<file path="config.mk">
export PLATFORM = asap7
export DESIGN_NAME = alu
export DESIGN_NICKNAME = d
export VERILOG_FILES = /design/src/rtl/alu.sv
export SDC_FILE = /design/constraint.sdc
export NUM_CORES = 1
export LEC_CHECK = 0
export BUFFER_PORTS_ARGS = -buffer_cell BUFx2_ASAP7_75t_R
export CAP_MARGIN = 30
export CORE_MARGIN = 0.5
export CORE_UTILIZATION = 60
export CORNER = TC
export CTS_CLUSTER_SIZE = 30
export DETAILED_ROUTE_END_ITERATION = 7
export PLACE_DENSITY = 0.79
export SLEW_MARGIN = 15
export SYNTH_ARGS = -nofsm -noshare
export SYNTH_HDL_FRONTEND = slang
export SYNTH_SLANG_ARGS = --single-unit
</file>
<file path="constraint.sdc">
# times in ps, capacitances in fF
create_clock -name i_clk -period 744 [get_ports i_clk]
set_input_delay 37.2 -clock i_clk [delete_from_list [all_inputs] [get_ports i_clk]]
set_output_delay 37.2 -clock i_clk [all_outputs]
set_load 1 [all_outputs]
</file>
<file path="src/rtl/alu.sv">
`default_nettype none
// +-----------------------------------------------------------------------------+
// | Module   : alu                                                               |
// | Purpose  : RV32I integer ALU, registered result (one-cycle latency).         |
// |            Optional zero flag output when ALU_ZERO_FLAG_EN is defined.       |
// | Revision : 1.0  initial release                                              |
// +-----------------------------------------------------------------------------+
module alu #(
   parameter int XLEN = 32
) (
   input  logic            i_clk,
   input  logic            i_rst_n,
   input  logic [XLEN-1:0] i_in_a,
   input  logic [XLEN-1:0] i_in_b,
   input  logic [2:0]      i_funct3,
   input  logic            i_funct7_4,
   input  logic            i_alu_en,
   input  logic            i_alu_imm,
`ifdef ALU_ZERO_FLAG_EN
   output logic            o_alu_zero,
`endif
   output logic [XLEN-1:0] o_alu_out
);

   localparam int         C_SHAMT_W = $clog2(XLEN);

   localparam logic [2:0] C_F3_ADD  = 3'd0;
   localparam logic [2:0] C_F3_SLL  = 3'd1;
   localparam logic [2:0] C_F3_SLT  = 3'd2;
   localparam logic [2:0] C_F3_SLTU = 3'd3;
   localparam logic [2:0] C_F3_XOR  = 3'd4;
   localparam logic [2:0] C_F3_SR   = 3'd5;
   localparam logic [2:0] C_F3_OR   = 3'd6;
   localparam logic [2:0] C_F3_AND  = 3'd7;

   logic [C_SHAMT_W-1:0] w_shamt;
   logic [XLEN-1:0]      w_result;
   logic [XLEN-1:0]      r_alu_out;

   assign w_shamt = i_in_b[C_SHAMT_W-1:0];

   always_comb begin
      w_result = i_in_a + i_in_b;
      if (i_alu_en) begin
         unique case (i_funct3)
            // Bit 30 of an ADDI is part of the immediate, so it never selects SUB.
            C_F3_ADD:  w_result = (i_funct7_4 && !i_alu_imm) ? (i_in_a - i_in_b)
                                                             : (i_in_a + i_in_b);
            C_F3_SLL:  w_result = i_in_a << w_shamt;
            C_F3_SLT:  w_result = {{(XLEN-1){1'b0}}, ($signed(i_in_a) < $signed(i_in_b))};
            C_F3_SLTU: w_result = {{(XLEN-1){1'b0}}, (i_in_a < i_in_b)};
            C_F3_XOR:  w_result = i_in_a ^ i_in_b;
            C_F3_SR:   w_result = i_funct7_4 ? XLEN'($signed(i_in_a) >>> w_shamt)
                                             : (i_in_a >> w_shamt);
            C_F3_OR:   w_result = i_in_a | i_in_b;
            C_F3_AND:  w_result = i_in_a & i_in_b;
            default:   w_result = i_in_a + i_in_b;
         endcase
      end
   end

   always_ff @(posedge i_clk) begin
      if (!i_rst_n) begin
         r_alu_out <= '0;
      end else begin
         r_alu_out <= w_result;
      end
   end

   assign o_alu_out = r_alu_out;

`ifdef ALU_ZERO_FLAG_EN
   logic r_alu_zero;

   // Reset value 1 mirrors the cleared result register.
   always_ff @(posedge i_clk) begin
      if (!i_rst_n) begin
         r_alu_zero <= 1'b1;
      end else begin
         r_alu_zero <= (w_result == '0);
      end
   end

   assign o_alu_zero = r_alu_zero;
`endif

endmodule
`default_nettype wire

</file>
* Word level (Yosys, flattened, before mapping)
Cells that the tools add are included.
** Operators by class
- Add/subtract/negate cells :: 2
- $lt $le $gt $ge :: 2
- Eq/ne operators :: 7
- Shift-type cells :: 3
- Multiplexer cells :: 4
- Bitwise operators :: 3
- Reductions and logical operators :: 3
** Operators by type and width (number)
- $pmux 32 s8 :: 1
- $mux 32 :: 3
- $lt 32x32->1 :: 2
- $add 32x32->32 :: 1
- $and 32x32->32 :: 1
- $or 32x32->32 :: 1
- $shl 32x5->32 :: 1
- $shr 32x5->32 :: 1
- $sshr 32x5->32 :: 1
- $sub 32x32->32 :: 1
- $xor 32x32->32 :: 1
- $eq 3x3->1 const B :: 4
- $eq 3x2->1 const B :: 2
- $eq 3x1->1 const B :: 1
- $logic_not 3->1 :: 1
- $logic_and 1x1->1 :: 1
- $logic_not 1->1 :: 1
** Storage, ports and cells
- Register bits after elaboration :: 32
- Input port bits :: 72
- Output and inout port bits :: 32

* Depth between registers and ports, before layout
Gate-level depths: netlist (run 1).
- Depth in word-level cells :: 5
- Depth in mapped cells :: 17
- Mapped depth without buffers :: 16

* Worst setup path before layout (run 1)
OpenSTA, ideal clock, no wires.
- Kind :: in2reg
- Start :: input i_in_b[1]
- End :: register r_alu_out[28] (netlist: o_alu_out[28])
- Setup time :: 19.8 ps
- Arrival time :: 493.1 ps
- Path slack :: 231.1 ps
- Stages :: 15
- Cells stage by stage :: INVx1 BUFx2 BUFx2 BUFx2 FAx1 MAJx2 AND5x1 OR3x1 OA31x2 OA31x2 AOI211x1 OAI21x1 AND3x1 AND3x1 OA31x2
** On the way
- Word-level cells in the longest chain between the ends :: 4
- Elaborated cells between the ends (all ways) :: 9
** RTL lines
- start: declaration :: RTL line 14 : input logic [XLEN-1:0] i_in_b,
- $add 32x32->32 (tied with other cells)
- $mux 32, on equally long branches :: RTL line 47, 53
- $pmux 32 s8 :: RTL line 45 : unique case (i_funct3)
- $mux 32 (*) :: RTL line 44 : if (i_alu_en) begin
- end signal: assignment :: RTL line 66 : r_alu_out <= w_result;
- end: declaration :: RTL line 38 : logic [XLEN-1:0] r_alu_out;
Mark *: on every way between the ends. The rest lies on a longest branch, timed or not.
A chain may end at the register's enable or synchronous reset.

* Worst setup path after layout (run 1)
- Start :: input i_in_b[1]
- End :: register r_alu_out[25] (netlist: o_alu_out[25])
The elaborated chain is that of the path after synthesis.

==> out/metrics.csv, run 1 <==
metric;value;unit
outcome;complete, no violations;
path_class;input port to register;
post-route-drc-count;0;
post-route-min-period;528;ps
core_area;263;µm²
syn_to_final_growth;1.38;%
power_density;2440;nW/µm²
yosys_warnings;1;
maxCapViolCount;0;
dp_hpwl;3550;µm
post-route-util;61.3;%
syn_inst;1520;
p_leak;126;nW
postCtsResizedCells;0;
cts_hold_buffers;0;
slew_headroom;36.1;%
die_w;17.3;µm
rsz0062_at_grt;false;
clkSinkCount;32;
htreeDepth;2;
grt_pass1_wl;6700;µm
synthesis.area;159;µm²
first_pass_iters;4;
clockBufferDepth;2;
syn_nets;1595;
ioPinCount;104;
ys_ff_latch;32;
synth_area_per_cell;0.105;µm²
setup-tns-final;0;ps
vias_per_cell;9.26;
fin_cells;1631;
n_fill_cell;1476;
yosysUniqueCellTypes;47;
layout_commonest_cell;AO21x1;
final_antenna_net_count;0;
rows;60;
place.gp.congestion;0.673;
die_area;299;µm²
critPathMaxFanout;68;
cp-start-kind;input port;
routed_wl;4500;µm
fin_nets;1586;
setup_viol;0;
cts_setup_buffers;0;
setup_slack;216;ps
worst_pin_slew;205;ps
grt_max_degree;78;
cts_buffers;5;
end_kind;register;
cts_root_buf;BUFx4;
yosysSeqAreaShare;5.86;%
post_drt_wl_per_cell;2.76;µm
irDropWorstVdd;1.29;mV
initial_core_util;60.5;%
most-common-layout-cells;AO21x1 (181), OA211x2 (145), NAND2x1 (128), INVx1 (119), AND2x2 (115);
port-buffer-count;103;
grt_pass1_vias;12705;
vias;15096;
n_antenna_cell;0;
period_share;70.9;%
dp_slack;173;ps
die_h;17.3;µm
overflow;0;
largest_reg_flops;32;
drive_gt1_share;46.6;%
fmax;1.90;GHz
final-hold-violation-count;0;
cts_tree;done;
min_path_cells;2;
hold_path_class;input port to register;
required;784;ps
slew_viol_final;0;
detail_route.iter0.violations;480;
dp_cells;1624;
worst_ep_arrival_time;568;ps
clk_pin_slew;21;ps
grtUsageTotal;17.4;%
## cells in the mapped netlist, drive strengths merged
cell type  count  area share, %
AO21         181            9.9
OA211        145             11
BUF          131            6.8
NAND2        128            7.0
INV          125            3.5
AND2         115            6.3
OA21         108            6.9
OR3           71            3.9
XNOR2         59            6.0
NOR2          52            2.9
AND3          50            2.7
MAJ           50            4.1
DFFHQN        32            5.9
OR2           32            1.8
AOI21         31            2.3
OAI21         30            2.2
XOR2          26            2.6
AO221         23            2.1
AO32          21            1.5
AND4          13           0.83
AO222         12            1.3
OR4           12           0.77
AOI211        11            1.2
OAI22         11            1.0
AO22          10           0.82
OA22           9           0.82
AO211          6           0.88
OA222          5           0.55
OA31           5           0.69
AOI221         4           0.51
FA             3           0.38
OA221          3           0.44
AND5           2           0.15
AO31           2           0.29
NOR3           1           0.10
OA33           1          0.092
## final cells by class
class	instances	area [µm²]	share of cell area, %
Multi-Input combinational cell	1232	133	82.6
Sequential cell	32	9.33	5.78
Timing Repair Buffer	115	8.81	5.45
Inverter	125	5.66	3.50
Tap cell	120	3.50	2.17
Clock buffer	7	0.744	0.460
## cells by family after synthesis
family	count (synthesis)	share of synthesized area, %
fa+ha+maj	53	4.51
buf+inv	256	10.4
compound gates	618	44.2
xor+xnor	85	8.59
flops	32	5.86
simple gates	476	26.4
## routing by layer
layer  track usage, %  vias to the layer above  wire length (µm)
M1                  -                     5473                 -
M7                  0                        -                 0
M2               40.9                     7884              1390
M4               5.62                      180               809
M3               35.2                     1549              2160
M6                  0                        0                16
M5               2.98                       10               120
## path summary, 6_finish.rpt
check	slack, ps	endpoint	startpoint
setup / recovery	216	o_alu_out[25]	i_in_b[1]
hold / removal	50	o_alu_out[23]	i_rst_n
## worst max-delay path, stage by stage
cell and delay [ps]:
BUFx2 24, BUFx3 70, INVx2 38, BUFx3 57
OA211x2 84, OR2x2 29, AO21x1 24, OA211x2 32
OA222x2 31, OA221x2 34, OR3x1 28, OR3x1 30
AOI221x1 16
## power breakdown
part	internal (mW)	switching, mW
clock	0.0171	0.0189
sequential	0.0592	0.00170
combinational	0.145	0.153
total	0.221	0.174
## through the flow
stage	hold WS, ps	total power, mW	area, µm²
after global placement	106	0.353	160
final	50.0	0.395	162
after global routing	50.5	0.405	162
after floorplan	55.5	0.317	159
after detailed placement	106	0.355	161
after CTS	49.5	0.390	162
No activity file was read; power rests on OpenSTA's default activity.
==> inputs of run 2 (changes only) <==
==> constraint.sdc (replaced) <==
# times in ps, capacitances in fF
create_clock -name i_clk -period 505 [get_ports i_clk]
set_input_delay 25.25 -clock i_clk [delete_from_list [all_inputs] [get_ports i_clk]]
set_output_delay 25.25 -clock i_clk [all_outputs]
set_load 1 [all_outputs]
==> out/metrics.csv, run 2 (synthesis gave the netlist of run 1 again) <==
metric;value;unit
postCtsResizedCells;0;
most-common-layout-cells;AO21x1 (181), OA211x2 (145), NAND2x1 (128), INVx1 (119), AND2x2 (115);
post_drt_wl_per_cell;2.71;µm
grt_pass1_wl;6750;µm
rsz0062_at_grt;false;
overflow;0;
p_int;0.336;mW
power_density;3590;nW/µm²
ioPinCount;104;
switching_share;43.7;%
slowest_stage;AO222x2;
max_stage_delay;42;ps
cp-start-kind;input port;
p_seq_share;15.0;%
fin_nets;1644;
min_path_cells;4;
end_kind;register;
detail_route.iter0.violations;658;
hold_path_class;input port to register;
rows;60;
cts_root_buf;BUFx4;
die_h;17.3;µm
dp_cells;1682;
post-route-min-period;438;ps
required;559;ps
cp_num_buf_inv;2;
initial_core_util;60.5;%
place.gp.congestion;0.670;
routed_wl;4580;µm
p_clk_share;9.1;%
drive_gt1_share;48.6;%
layout_commonest_cell;AO21x1;
cts_setup_buffers;0;
clkSinkCount;32;
grt_pass1_vias;12855;
dp_hpwl;3670;µm
maxCapViolCount;0;
n_fill_cell;1474;
critPathMaxFanout;5;
vias_per_cell;9.17;
p_leak;132;nW
final_antenna_net_count;0;
cts_buffers;5;
switchingPower;0.261;mW
worst_ep_arrival_time;492;ps
post-route-drc-count;0;
die_w;17.3;µm
crit_chain;BUFx2 > INVx8 > OA21x2 > AO222x2 > OA21x2 > OA21x2 > OA211x2 > OA21x2 > MAJx3 > AO221x1 > AND3x1 > FAx1 > NAND2x1 > AND4x1 > OR4x1 > AO221x1 > OA211x2;
crit_family;compound AO/OA/AOI/OAI gates;
slew_viol_final;0;
cpMostUsedCell;OA21x2;
setup-tns-final;0;ps
fmax;2.28;GHz
irDropWorstVdd;2.39;mV
setup_viol;0;
clockBufferDepth;2;
first_pass_iters;4;
worst_pin_slew;249;ps
final-hold-violation-count;0;
cts_tree;done;
grtUsageTotal;17.7;%
cts_hold_buffers;0;
vias;15488;
slew_headroom;22.1;%
holdPathEnd;o_alu_out[8];
core_area;263;µm²
clk_pin_slew;23;ps
largest_reg_flops;32;
worstHoldStart;i_alu_en;
die_area;299;µm²
path_class;input port to register;
port-buffer-count;103;
grt_max_degree;141;
n_antenna_cell;0;
period_share;86.8;%
outcome;complete, no violations;
comb_power_share;75.9;%
fin_cells;1689;
syn_to_final_growth;4.49;%
htreeDepth;2;
-- run 2: routing by layer --
layer	vias to the layer above	part of all wire, %	wire length (µm)	GRT usage, %
M7	-	0	0	0
M6	0	0.61	28	0
M5	15	2.3	104	2.49
M4	163	18	842	5.02
M3	1634	49	2230	35.9
M2	8088	30	1370	42.2
M1	5588	-	-	-
-- run 2: how the worst max path moves through the flow --
stage          startpoint            end  slack [ps]  cells past startpoint
5_1_grt         i_in_b[0]  o_alu_out[25]          52                     12
4_1_cts         i_in_a[2]   o_alu_out[0]          67                     17
3_3_place_gp    i_in_a[2]   o_alu_out[0]           9                     17
2_1_floorplan   i_in_b[1]  o_alu_out[28]           4                     15
3_5_place_dp    i_in_a[2]   o_alu_out[0]           7                     17
6_report        i_in_a[2]   o_alu_out[0]          67                     17
-- run 2: per-stage QoR --
stage	hold WS [ps]	setup WS (ps)	cell area (µm²)	power (mW)	util, %
after floorplan	43.6	4.00	159	0.467	-
after global placement	88.5	9.03	166	0.533	62.9
after detailed placement	88.4	7.06	166	0.537	62.9
after CTS	26.3	67.3	166	0.589	63.2
after global routing	25.9	52.5	166	0.611	63.2
final	28.7	66.6	166	0.597	63.2
-- run 2: final cells by class --
| class | instances | area (µm²) | share of cell area (%) |
|---|---|---|---|
| clock buffers | 7 | 0.744 | 0.447 |
| well taps | 120 | 3.50 | 2.10 |
| flip-flops and latches | 32 | 9.33 | 5.61 |
| repair buffers | 173 | 13.8 | 8.27 |
| inverters | 125 | 5.66 | 3.40 |
| multi-input cells | 1232 | 133 | 80.2 |
-- run 2: power by group through the flow --
stage          combinational, mW  sequential (mW)  clock [mW]
2_1_floorplan              0.374           0.0924           0
3_3_place_gp               0.441           0.0926           0
3_5_place_dp               0.444           0.0927           0
4_1_cts                    0.445           0.0897      0.0537
5_1_grt                    0.465           0.0899      0.0564
6_report                   0.453           0.0896      0.0541
==> inputs of run 3 (changes only) <==
--- a/config.mk
+++ b/config.mk
@@ -5,14 +5,14 @@
 export SDC_FILE = /design/constraint.sdc
 export NUM_CORES = 1
 export LEC_CHECK = 0
-export BUFFER_PORTS_ARGS = -buffer_cell BUFx2_ASAP7_75t_R
 export CAP_MARGIN = 30
 export CORE_MARGIN = 0.5
 export CORE_UTILIZATION = 60
 export CORNER = TC
 export CTS_CLUSTER_SIZE = 30
 export DETAILED_ROUTE_END_ITERATION = 7
-export PLACE_DENSITY = 0.79
+export DONT_BUFFER_PORTS = 1
+export PLACE_DENSITY = 0.75
 export SLEW_MARGIN = 15
 export SYNTH_ARGS = -nofsm -noshare
 export SYNTH_HDL_FRONTEND = slang
==> constraint.sdc (replaced) <==
# times in ps, capacitances in fF
create_clock -name i_clk -period 550 [get_ports i_clk]
set_input_delay 27.5 -clock i_clk [delete_from_list [all_inputs] [get_ports i_clk]]
set_output_delay 27.5 -clock i_clk [all_outputs]
set_load 1 [all_outputs]
==> out/metrics.csv, run 3 (synthesis gave the netlist of run 1 again) <==
metric;value;unit
largest_reg_flops;32;
syn_to_final_growth;-3.53;%
p_int;0.285;mW
outcome;complete, no violations;
rsz0062_at_grt;false;
dp_cells;1516;
hold_path_class;input port to register;
p_clk_share;10.3;%
clockBufferDepth;2;
whs;3.18;ps
required;602;ps
initial_core_util;60.5;%
fin_nets;1483;
critPathMaxFanout;144;
detail_route.iter0.violations;566;
use_m3;35.2;%
end_kind;register;
slew_headroom;44.8;%
layout_commonest_cell;AO21x1;
cts_buffers;5;
post-route-min-period;459;ps
overflow;0;
cts_root_buf;BUFx4;
core_area;263;µm²
grtUsagem4;5.23;%
post-route-drc-count;0;
clk_pin_slew;25;ps
final_antenna_net_count;0;
maxCapViolCount;0;
setup-tns-final;0;ps
p_leak;118;nW
routed_wl;4500;µm
htreeDepth;2;
worst_ep_arrival_time;512;ps
grt_busiest_layer;M2;
power;0.481;mW
comb_power_share;72.6;%
grt_max_degree;145;
grtUsagem2;40.3;%
post_drt_wl_per_cell;2.95;µm
cts_hold_buffers;5;
power_density;3130;nW/µm²
cp-start-kind;input port;
setup_viol;0;
fmax;2.18;GHz
grt_pass1_wl;6560;µm
cts_setup_buffers;0;
clkSinkCount;32;
p_seq_share;17.1;%
ioPinCount;104;
place.gp.congestion;0.664;
first_pass_iters;5;
vias;14550;
die_h;17.3;µm
port-buffer-count;0;
period_share;83.5;%
worst_pin_slew;177;ps
dp_hpwl;3530;µm
die_w;17.3;µm
fin_cells;1528;
path_class;input port to register;
postCtsResizedCells;0;
irDropWorstVdd;2.31;mV
vias_per_cell;9.52;
grt_pass1_vias;12008;
slew_viol_final;0;
cts_tree;done;
switching_share;40.7;%
final-hold-violation-count;0;
switchingPower;0.196;mW
rows;60;
die_area;299;µm²
post-route-util;58.4;%
n_antenna_cell;0;
drive_gt1_share;42.7;%
grtUsageTotal;17.3;%
most-common-layout-cells;AO21x1 (181), OA211x2 (145), NAND2x1 (128), INVx1 (119), AND2x2 (115);
run 3: cell count changes in the layout (fill, tap and decap cells not counted):
cell    change
BUFx6f      -2
BUFx3      -62
BUFx2      -97
run 3: critical path, cell delays in order:
cell	delay [ps]
AO21x1	31
AO222x2	44
OA21x2	29
OA21x2	31
OA211x2	43
OA21x2	37
MAJx3	35
AO221x1	31
AND3x1	21
FAx1	24
NAND2x1	17
AND4x1	24
OR4x1	37
AO221x1	31
OA211x2	32
run 3: layer usage:
| metal | routed length (µm) | vias to the layer above |
|---|---|---|
| M1 | - | 5265 |
| M2 | 1360 | 7680 |
| M3 | 2160 | 1470 |
| M4 | 836 | 135 |
| M5 | 136 | 0 |
| M6 | 0 | 0 |
| M7 | 0 | - |
run 3: power groups by stage:
stage	Clock, mW	Sequential [mW]	Combinational (mW)
final	0.0496	0.0824	0.349
after global routing	0.0521	0.0827	0.358
after CTS	0.0497	0.0824	0.344
after detailed placement	0	0.0852	0.340
after global placement	0	0.0852	0.339
after floorplan	0	0.0849	0.343
run 3: metrics by stage:
| stage | setup WS (ps) | area (µm²) |
|---|---|---|
| final | 90.8 | 154 |
| after detailed placement | 47.4 | 153 |
| after global routing | 93.4 | 154 |
| after floorplan | 46.8 | 159 |
| after CTS | 107 | 154 |
| after global placement | 48.6 | 153 |
run 3: cell type report:
cell class / instances / area [µm²]
Sequential cell: 32 / 9.33
Timing Repair Buffer: 12 / 0.977
Multi-Input combinational cell: 1232 / 133
Fill cell: 1486 / 110
Inverter: 125 / 5.66
Clock buffer: 7 / 0.744
Tap cell: 120 / 3.50
run 3: final timing paths:
check                      from             to  slack (ps)  depth (start not counted)
worst min-delay path   i_alu_en  o_alu_out[29]           3                          2
worst max-delay path  i_in_b[0]   o_alu_out[0]          91                         15
